[config.mk]
export PLATFORM = asap7
export DESIGN_NAME = des_feistel_round
export DESIGN_NICKNAME = d
export VERILOG_FILES = /design/src/rtl/des_pkg.sv /design/src/rtl/des_sbox_bank.sv /design/src/rtl/des_sbox_rom.sv /design/src/rtl/des_feistel_round.sv
export SDC_FILE = /design/constraint.sdc
export NUM_CORES = 1
export LEC_CHECK = 0
export BUFFER_PORTS_ARGS = -buffer_cell BUFx2_ASAP7_75t_R
export CORE_UTILIZATION = 55
export CORNER = TC
export CTS_CLUSTER_DIAMETER = 15
export CTS_CLUSTER_SIZE = 20
export DETAILED_ROUTE_END_ITERATION = 8
export PLACE_DENSITY = 0.77
export SETUP_SLACK_MARGIN = 5.0
export SYNTH_ARGS = -nofsm -noshare
export SYNTH_HDL_FRONTEND = slang
export SYNTH_HIERARCHICAL = 1
export SYNTH_MINIMUM_KEEP_SIZE = 0
export SYNTH_SLANG_ARGS = --single-unit
[constraint.sdc]
# times in ps, capacitances in fF
create_clock -name clk -period 670 [get_ports clk]
set_clock_uncertainty 10 [all_clocks]
set_input_delay 33.5 -clock clk [delete_from_list [all_inputs] [get_ports clk]]
set_output_delay 33.5 -clock clk [all_outputs]
set_load 2 [all_outputs]
[src/rtl/des_pkg.sv]
// Shared DES round constants: expansion/permutation tables, S-box contents and helpers.
// A table entry n selects source bit [W-n], so DES bit 1 is always the MSB.
package des_pkg;

  localparam int unsigned HALF_W = 32;
  localparam int unsigned KEY_W  = 48;
  localparam int unsigned SBOX_N = 8;

  typedef logic [HALF_W-1:0] half_t;
  typedef logic [KEY_W-1:0]  key_t;

  localparam int unsigned E_TAB [KEY_W] = '{
    32,  1,  2,  3,  4,  5,  4,  5,  6,  7,  8,  9,
     8,  9, 10, 11, 12, 13, 12, 13, 14, 15, 16, 17,
    16, 17, 18, 19, 20, 21, 20, 21, 22, 23, 24, 25,
    24, 25, 26, 27, 28, 29, 28, 29, 30, 31, 32,  1
  };

  localparam int unsigned P_TAB [HALF_W] = '{
    16,  7, 20, 21, 29, 12, 28, 17,  1, 15, 23, 26,  5, 18, 31, 10,
     2,  8, 24, 14, 32, 27,  3,  9, 19, 13, 30,  6, 22, 11,  4, 25
  };

  // Each box: four 16-nibble rows, row 0 column 0 in the top nibble.
  localparam logic [255:0] SBOX_TAB [SBOX_N] = '{
    256'hE4D12FB83A6C5907_0F74E2D1A6CB9538_41E8D62BFC973A50_FC8249175B3EA06D,
    256'hF18E6B34972DC05A_3D47F28EC01A69B5_0E7BA4D158C6932F_D8A13F42B67C05E9,
    256'hA09E63F51DC7B428_D709346A285ECBF1_D6498F30B12C5AE7_1AD069874FE3B52C,
    256'h7DE3069A1285BC4F_D8B56F03472C1AE9_A690CB7DF13E5284_3F06A1D8945BC72E,
    256'h2C417AB6853FD0E9_EB2C47D150FA3986_421BAD78F9C5630E_B8C71E2D6F09A453,
    256'hC1AF92680D34E75B_AF427C9561DE0B38_9EF528C3704A1DB6_432C95FABE17608D,
    256'h4B2EF08D3C975A61_D0B7491AE35C2F86_14BDC37EAF680592_6BD814A7950FE23C,
    256'hD2846FB1A93E50C7_1FD8A374C56B0E92_7B419CE206ADF358_21E74A8DFC90356B
  };

  function automatic key_t des_expand(input half_t r);
    key_t e;
    e = '0;
    for (int unsigned i = 0; i < KEY_W; i++) e[KEY_W-1-i] = r[HALF_W-E_TAB[i]];
    return e;
  endfunction

  function automatic half_t des_perm_p(input half_t s);
    half_t p;
    p = '0;
    for (int unsigned i = 0; i < HALF_W; i++) p[HALF_W-1-i] = s[HALF_W-P_TAB[i]];
    return p;
  endfunction

endpackage

[src/rtl/des_sbox_bank.sv]
// The eight S-boxes side by side: 48-bit address in, 32-bit substitution out, purely combinational.
module des_sbox_bank
  import des_pkg::*;
(
  input  key_t  addr_i,
  output half_t data_o
);

  des_sbox_rom #(.BOX(0)) S1_ROM (.addr_i(addr_i[47:42]), .data_o(data_o[31:28]));
  des_sbox_rom #(.BOX(1)) S2_ROM (.addr_i(addr_i[41:36]), .data_o(data_o[27:24]));
  des_sbox_rom #(.BOX(2)) S3_ROM (.addr_i(addr_i[35:30]), .data_o(data_o[23:20]));
  des_sbox_rom #(.BOX(3)) S4_ROM (.addr_i(addr_i[29:24]), .data_o(data_o[19:16]));
  des_sbox_rom #(.BOX(4)) S5_ROM (.addr_i(addr_i[23:18]), .data_o(data_o[15:12]));
  des_sbox_rom #(.BOX(5)) S6_ROM (.addr_i(addr_i[17:12]), .data_o(data_o[11:8]));
  des_sbox_rom #(.BOX(6)) S7_ROM (.addr_i(addr_i[11:6]),  .data_o(data_o[7:4]));
  des_sbox_rom #(.BOX(7)) S8_ROM (.addr_i(addr_i[5:0]),   .data_o(data_o[3:0]));

endmodule

[src/rtl/des_sbox_rom.sv]
// One DES S-box as a 64x4 ROM; BOX selects which of the eight tables.
module des_sbox_rom
  import des_pkg::*;
#(
  parameter int unsigned BOX = 0
) (
  input  logic [5:0] addr_i,
  output logic [3:0] data_o
);

  logic [5:0] idx;

  // Outer address bits pick the row, inner four the column; ~idx counts nibbles from the LSB.
  always_comb begin
    idx    = {addr_i[5], addr_i[0], addr_i[4:1]};
    data_o = SBOX_TAB[BOX][{~idx, 2'b00} +: 4];
  end

endmodule

[src/rtl/des_feistel_round.sv]
// Two-stage pipelined DES Feistel round with valid/ready on both sides.
// Stage 1 registers E(R)^K and the halves; stage 2 registers the (optionally swapped) result.
module des_feistel_round
  import des_pkg::*;
#(
  parameter bit SWAP_OUT = 1'b1
) (
  input  logic        clk,
  input  logic        rst,
  input  logic        in_valid,
  output logic        in_ready,
  input  logic [31:0] in_l,
  input  logic [31:0] in_r,
  input  logic [47:0] in_key,
  output logic        out_valid,
  input  logic        out_ready,
  output logic [31:0] out_l,
  output logic [31:0] out_r
);

  logic  s1_v_q, s2_v_q;
  logic  s1_adv, s2_adv;
  key_t  s1_addr_q, s1_addr_d;
  half_t s1_l_q, s1_r_q;
  half_t out_l_q, out_l_d, out_r_q, out_r_d;
  half_t sbo, f, l_xor_f;

  always_comb begin
    s2_adv    = !s2_v_q || out_ready;
    s1_adv    = !s1_v_q || s2_adv;
    s1_addr_d = des_expand(in_r) ^ in_key;
  end

  des_sbox_bank u_sbox_bank (
    .addr_i (s1_addr_q),
    .data_o (sbo)
  );

  always_comb begin
    f       = des_perm_p(sbo);
    l_xor_f = s1_l_q ^ f;
    if (SWAP_OUT) begin
      out_l_d = s1_r_q;
      out_r_d = l_xor_f;
    end else begin
      out_l_d = l_xor_f;
      out_r_d = s1_r_q;
    end
  end

  always_ff @(posedge clk or posedge rst) begin
    if (rst) begin
      s1_v_q    <= 1'b0;
      s1_addr_q <= '0;
      s1_l_q    <= '0;
      s1_r_q    <= '0;
    end else if (s1_adv) begin
      s1_v_q <= in_valid;
      if (in_valid) begin
        s1_addr_q <= s1_addr_d;
        s1_l_q    <= in_l;
        s1_r_q    <= in_r;
      end
    end
  end

  always_ff @(posedge clk or posedge rst) begin
    if (rst) begin
      s2_v_q  <= 1'b0;
      out_l_q <= '0;
      out_r_q <= '0;
    end else if (s2_adv) begin
      s2_v_q <= s1_v_q;
      if (s1_v_q) begin
        out_l_q <= out_l_d;
        out_r_q <= out_r_d;
      end
    end
  end

  assign in_ready  = s1_adv;
  assign out_valid = s2_v_q;
  assign out_l     = out_l_q;
  assign out_r     = out_r_q;

endmodule

==> impl_metrics.ini, run 1 <==
[status]
run_status = finished, final reports clean

[final_layout]
num_antenna_cells = 0
final_area_sq_um = 250
fillCellCount = 1820
area_delta_synth_final_pct = 18.2
drive_above_1_share = 0.495
finalNetCount = 2309

[timing]
relSlewSlack = 0.0885
min_period_ps = 479
period_share = 0.715
setup_viol = 0
finalHoldViolCount = 0
finalMaxSlewViolations = 0
worstMarginPinSlew_ps = 292
fmaxAchievable_mhz = 2090
rsz0062_at_grt = no
tns_ps = 0

[placement]
placed_cell_area_sq_um = 222
io_buffers = 181
dp_hpwl_um = 2850
gp_congestion = 0.567

[synthesis]
synth_commonest_cells = 225 x OA21x2, 212 x INVx1, 178 x DFFASRHQNx1
yosysWarnings = 41
yosysTopAreaCell = DFFASRHQNx1
async_flop_share = 1.00
synth.distinct_cells = 53
synthesis.area_sq_um = 211
yosysMostFrequentCell = OA21x2
ys_ff_latch = 178
seq_area_frac_synth = 0.319
syn_inst = 1645
ys.flop_type = DFFASRHQNx1
synth_area_leaders = DFFASRHQNx1 32%, OA21x2 11%, XNOR2x2 7.4%, OR3x1 4.7%, INVx1 4.4%
yosysTopAreaCellShare = 0.319
avgSynthCellArea_sq_um = 0.128

[clocking]
clock_latency_ps = 89
cts_sinks = 178
clk_path_buf_depth = 2
cts_resized = 0
cts_buffers = 17
h-tree-depth = 4
cts_tree = built
clk_pin_slew_ps = 18
root_buffer = BUFx4

[critical_path]
ff2ff_path_depth = 10
cp_slowest_cell = INVx1
cp.arrival_ps = 538
worstPathRequired_ps = 729
worstReg2RegStart = s1_addr_q[37]$_DFFE_PP0P_
path_delay_family = compound AO/OA/AOI/OAI gates
cp_num_buf_inv = 2
cp_max_fo = 22
worstSetupPathType = reg2reg
crit_chain = INVx1 > INVx1 > OA211x2 > OA21x2 > AO221x1 > AO22x1 > AO21x2 > XNOR2x2 > OR3x1 > OA21x2
cp-start-kind = flop
r2r-end = out_r[30]$_DFFE_PP0P_
rrSetupSlack_ps = 191
max_stage_delay_ps = 76
end_kind = flop

[drt]
wire_per_inst_um = 2.02
drc = 0
viasPerCell = 7.40
wl_m3_um = 2430
vias = 17388
wl_m4_um = 576
drtPass1Iterations = 6
drtIter0Drc = 704
ant_nets = 0
wl_m2_um = 1620
routed_wl_um = 4760

[power]
power.total_mw = 1.49
p_leak_nw = 178
peakVddDrop_mv = 2.30
power_density_nw_per_um2 = 5980

[floorplan]
start_util = 0.556
fp.dieH_um = 21.6
num_io_pins = 182
die-area_sq_um = 467
coreArea_sq_um = 380
die_x_um = 21.6
row_count = 72

[grt]
grt_pass1_vias = 15423
grt_pass1_wl_um = 7600
grt_use_total = 0.124
grt_max_degree = 124
grt-ovfl-total = 0

[min_path]
hold_path.class = in2reg
hold_end = s1_addr_q[23]$_DFFE_PP0P_
hold_depth = 6
min-delay-start = in_key[23]

[flow_run]
maxCapViolations = 0
-- metal layers --
layer / track usage / up-vias / share of wire
M1: - / 6494 / -
M2: 0.297 / 9378 / 0.34
M3: 0.252 / 1370 / 0.51
M4: 0.0299 / 146 / 0.12
M5: 0.0274 / 0 / 0.027
M6: 0 / 0 / 0
M7: 0 / - / 0
-- area by class of cell --
cell class,instances,area (sq um),share of cell area
multi-input cells,1086,117,0.470
flip-flops and latches,178,67.5,0.270
tie cells,178,7.79,0.0312
inverters,236,10.9,0.0436
clock inverters,10,0.889,0.00356
clock buffers,22,4.27,0.0171
repair buffers,496,36.8,0.147
well taps,144,4.20,0.0168
-- state kept, by name, summed over array words and instances (netlist names) --
register   flops
s1_l_q        32
s1_addr_q     48
out_l         32
out_valid      1
out_r         32
s1_v_q         1
out_l_d       32
-- what timing repair did --
item                      CTS  global route
hold buffers              303             3
hold endpoints to repair  169             3
setup buffers               0             0
-- how the worst max path moves through the flow --
stage / startpoint / to / slack (ps) / cells past startpoint
2_1_floorplan: rst / out_l[0]$_DFFE_PP0P_ / 141 / 1
3_3_place_gp: s1_addr_q[37]$_DFFE_PP0P_ / out_r[30]$_DFFE_PP0P_ / 209 / 10
3_5_place_dp: s1_addr_q[37]$_DFFE_PP0P_ / out_r[30]$_DFFE_PP0P_ / 204 / 10
4_1_cts: s1_addr_q[37]$_DFFE_PP0P_ / out_r[30]$_DFFE_PP0P_ / 197 / 10
5_1_grt: s1_addr_q[37]$_DFFE_PP0P_ / out_r[30]$_DFFE_PP0P_ / 181 / 10
6_report: s1_addr_q[37]$_DFFE_PP0P_ / out_r[30]$_DFFE_PP0P_ / 191 / 10
-- cell families after synthesis --
kind of cell    count (synthesis)  synth area share
buf+inv                       380             0.125
fa+ha+maj                       9           0.00566
simple gates                  455             0.195
flops                         178             0.319
xor+xnor                      112            0.0854
compound gates                510             0.270
other cells                     1          0.000207
-- worst register-to-register path: cells and delay by family (launching register included) --
kind / cells / stage delay (ps)
compound gates: 6 / 196
xor+xnor: 1 / 28
buf+inv: 2 / 153
flops: 1 / 56
simple gates: 1 / 16
-- power by group --
part | internal (mW) | total (mW) | leakage [nW] | switching, mW
logic | 0.427 | 0.825 | 138 | 0.398
registers | 0.382 | 0.406 | 33.5 | 0.0238
clock network | 0.138 | 0.264 | 7.34 | 0.126
-- through the flow --
step                instances  setup WS [ps]  hold WS, ps   util
finish                   2350            191         6.80  0.657
global route             2350            181        0.527  0.657
CTS                      2346            197        0.345  0.655
detailed placement       2011            204         43.6  0.584
global placement         2011            209         43.6  0.584
floorplan                1822            141         20.3      -
-- layout by cell type, fill, tap and decap left out, types with 5 or more instances in the layout --
cell type,synthesis,layout
AND3x1,52,52
OAI21x1,13,13
OR5x1,5,5
BUFx2,64,487
NOR2x1,40,40
OR4x1,18,18
OA211x2,53,53
MAJx2,8,8
OAI22x1,6,6
AND2x2,45,45
INVx4,2,5
AOI22x1,7,7
TIEHIx1,1,178
OR3x1,114,114
INVx3,2,7
BUFx3,27,6
AO221x1,31,31
INVx1,212,211
NAND2x1,83,83
AO22x1,15,15
AO32x1,26,26
OA21x2,225,225
OR2x2,69,69
AND4x1,17,17
XNOR2x2,98,98
BUFx10,0,18
DFFASRHQNx1,178,178
AOI21x1,20,20
AO21x1,82,82
INVx2,19,19
AOI211x1,8,8
XOR2x2,9,9
(Power assumes the default switching activity.)
==> run 2, diff against run 1 <==
- ABC_AREA: not set -> 1
- clock period: 670 -> 452 ps (I/O delays scaled with it)
==> run 2 against run 1 <==
Non-clock buffer count increased by 137. Clock-buffer cell count increased by 2. Clock power increased by 54%. Highest routed layer unchanged. Total power increased by 51%. Maximum frequency increased by 28%.
==> impl_metrics.ini, run 2 <==
[status]
run_status = finished, final reports clean

[clocking]
clock_latency_ps = 93
root_buffer = BUFx4
cts_tree = built
cts_resized = 0
cts_sinks = 178
cts_buffers = 17
clk_path_buf_depth = 2
clk_pin_slew_ps = 18
h-tree-depth = 4

[final_layout]
fillCellCount = 1940
most-common-layout-cells = 606 x BUFx2, 374 x NAND2x1, 345 x OAI21x1, 223 x INVx1
fin_util = 0.685
num_antenna_cells = 0
finalNetCount = 2586
final_common_cell = BUFx2
fin_cells = 2631
top_register = s1_addr_q
largest_reg_flops = 48
final_area_sq_um = 275
area_delta_synth_final_pct = 23.4
drive_above_1_share = 0.358

[synthesis]
ys.flop_type = DFFASRHQNx1
async_flop_share = 1.00
ys_ff_latch = 178
synthesis.area_sq_um = 223
yosysWarnings = 41
avgSynthCellArea_sq_um = 0.128
yosysTopAreaCell = DFFASRHQNx1
synth.distinct_cells = 41
yosysMostFrequentCell = NAND2x1
syn_inst = 1747
synth_commonest_cells = 374 x NAND2x1, 345 x OAI21x1, 226 x INVx1
yosysTopAreaCellShare = 0.303
synth_area_leaders = DFFASRHQNx1 30%, OAI21x1 18%, NAND2x1 15%, AOI21x1 7.0%, XOR2x2 6.4%
seq_area_frac_synth = 0.303

[drt]
ant_nets = 0
routed_wl_um = 5080
drtIter0Drc = 402
wl_m4_um = 531
drtPass1Iterations = 4
drc = 0
wl_m3_um = 2630
dr.max_layer_used = M5
vias = 17507
wl_m2_um = 1780
viasPerCell = 6.65
wire_per_inst_um = 1.93

[placement]
dp_hpwl_um = 3300
dp_cells = 2175
gp_congestion = 0.614
dp_slack_ps = 93.2
placed_cell_area_sq_um = 239
io_buffers = 181

[timing]
period_share = 0.825
tns_ps = 0
finalHoldViolCount = 0
fmaxAchievable_mhz = 2680
finalMaxSlewViolations = 0
rsz0062_at_grt = no
setup_ws_ps = 78.9
min_period_ps = 373
relSlewSlack = 0.256
worstMarginPinSlew_ps = 238
hold_slack_ps = 6.28
setup_viol = 0

[critical_path]
worstPathRequired_ps = 514
cp-start-kind = flop
cp_max_fo = 61
worstReg2RegStart = out_valid$_DFFE_PP0P_
rrSetupSlack_ps = 79
r2r-end = out_l_d[1]$_DFFE_PP0P_
cp.arrival_ps = 435
worstSetupPathType = reg2reg
ff2ff_path_depth = 7
end_kind = flop

[floorplan]
die_x_um = 22.1
start_util = 0.555
coreArea_sq_um = 401
num_io_pins = 182
die-area_sq_um = 490
fp.dieH_um = 22.1
row_count = 74

[power]
p_switching_mw = 1.01
pwr-share-comb = 0.568
peakVddDrop_mv = 3.78
p_leak_nw = 185
cellInternalPower_mw = 1.24
pwr-share-seq = 0.252
power_density_nw_per_um2 = 8190
power_frac_clock = 0.180
power.total_mw = 2.25
switching_share = 0.448

[grt]
grt_pass1_wl_um = 8230
grt_pass1_vias = 16803
grt_use_total = 0.130
grt_max_degree = 84
grt-ovfl-total = 0

[min_path]
hold_path.class = in2async

[flow_run]
maxCapViolations = 0
run 2: power by group through the flow:
stage | Sequential, mW | Clock, mW | Combinational (mW)
6_report | 0.567 | 0.406 | 1.28
5_1_grt | 0.571 | 0.425 | 1.34
4_1_cts | 0.566 | 0.410 | 1.27
3_5_place_dp | 0.575 | 0 | 1.19
3_3_place_gp | 0.574 | 0 | 1.18
2_1_floorplan | 0.570 | 0 | 1.06
run 2: worst max path at each step:
stage                                  start                endpoint  slack (ps)
floorplan           s1_addr_q[3]$_DFFE_PP0P_    out_r[5]$_DFFE_PP0P_         153
global placement    s1_addr_q[7]$_DFFE_PP0P_   out_r[25]$_DFFE_PP0P_          95
detailed placement  s1_addr_q[7]$_DFFE_PP0P_   out_r[25]$_DFFE_PP0P_          93
CTS                    out_valid$_DFFE_PP0P_                in_ready          83
global route           out_valid$_DFFE_PP0P_                in_ready          60
finish                 out_valid$_DFFE_PP0P_  out_l_d[1]$_DFFE_PP0P_          79
run 2: logic make-up (layout without fill, tap and decap cells):
group / Yosys count / in the layout / share of synthesized area
and+or+nand+nor: 550 / 550 / 0.231
AOI/OAI and AO/OA: 540 / 540 / 0.279
buffers and inverters: 377 / 936 / 0.115
DFF: 178 / 178 / 0.303
xor gates and xnor gates: 100 / 100 / 0.0723
adders and majority gates: 1 / 1 / 0.000589
other: 1 / 178 / 0.000196
run 2: timing repair:
item	4_1_cts	5_1_grt
hold buffers	412	12
setup buffers	0	0
hold endpoints to repair	225	12
run 2: layer usage:
layer	vias up	global-route usage
M6	0	0
M7	-	0
M2	9583	0.295
M5	0	0.0307
M4	132	0.0379
M3	1078	0.272
M1	6714	-
run 2: critical path, cell delays in order (launching register included):
cell and delay (ps):
DFFASRHQNx1 82, NOR2x2 51, AOI21x1 33, BUFx6f 62
NAND2x1 23, BUFx2 28, NAND2x1 10, BUFx2 20
run 2: cell type report:
type                    instances  area [sq um]  share of cell area
clock buffers                  24          4.61              0.0168
inverters                     271          13.2              0.0480
clock inverters                 8         0.773             0.00281
multi-input cells            1191           130               0.472
well taps                     148          4.32              0.0157
tie cells                     178          7.79              0.0283
repair buffers                633          47.0               0.171
flip-flops and latches        178          67.5               0.245
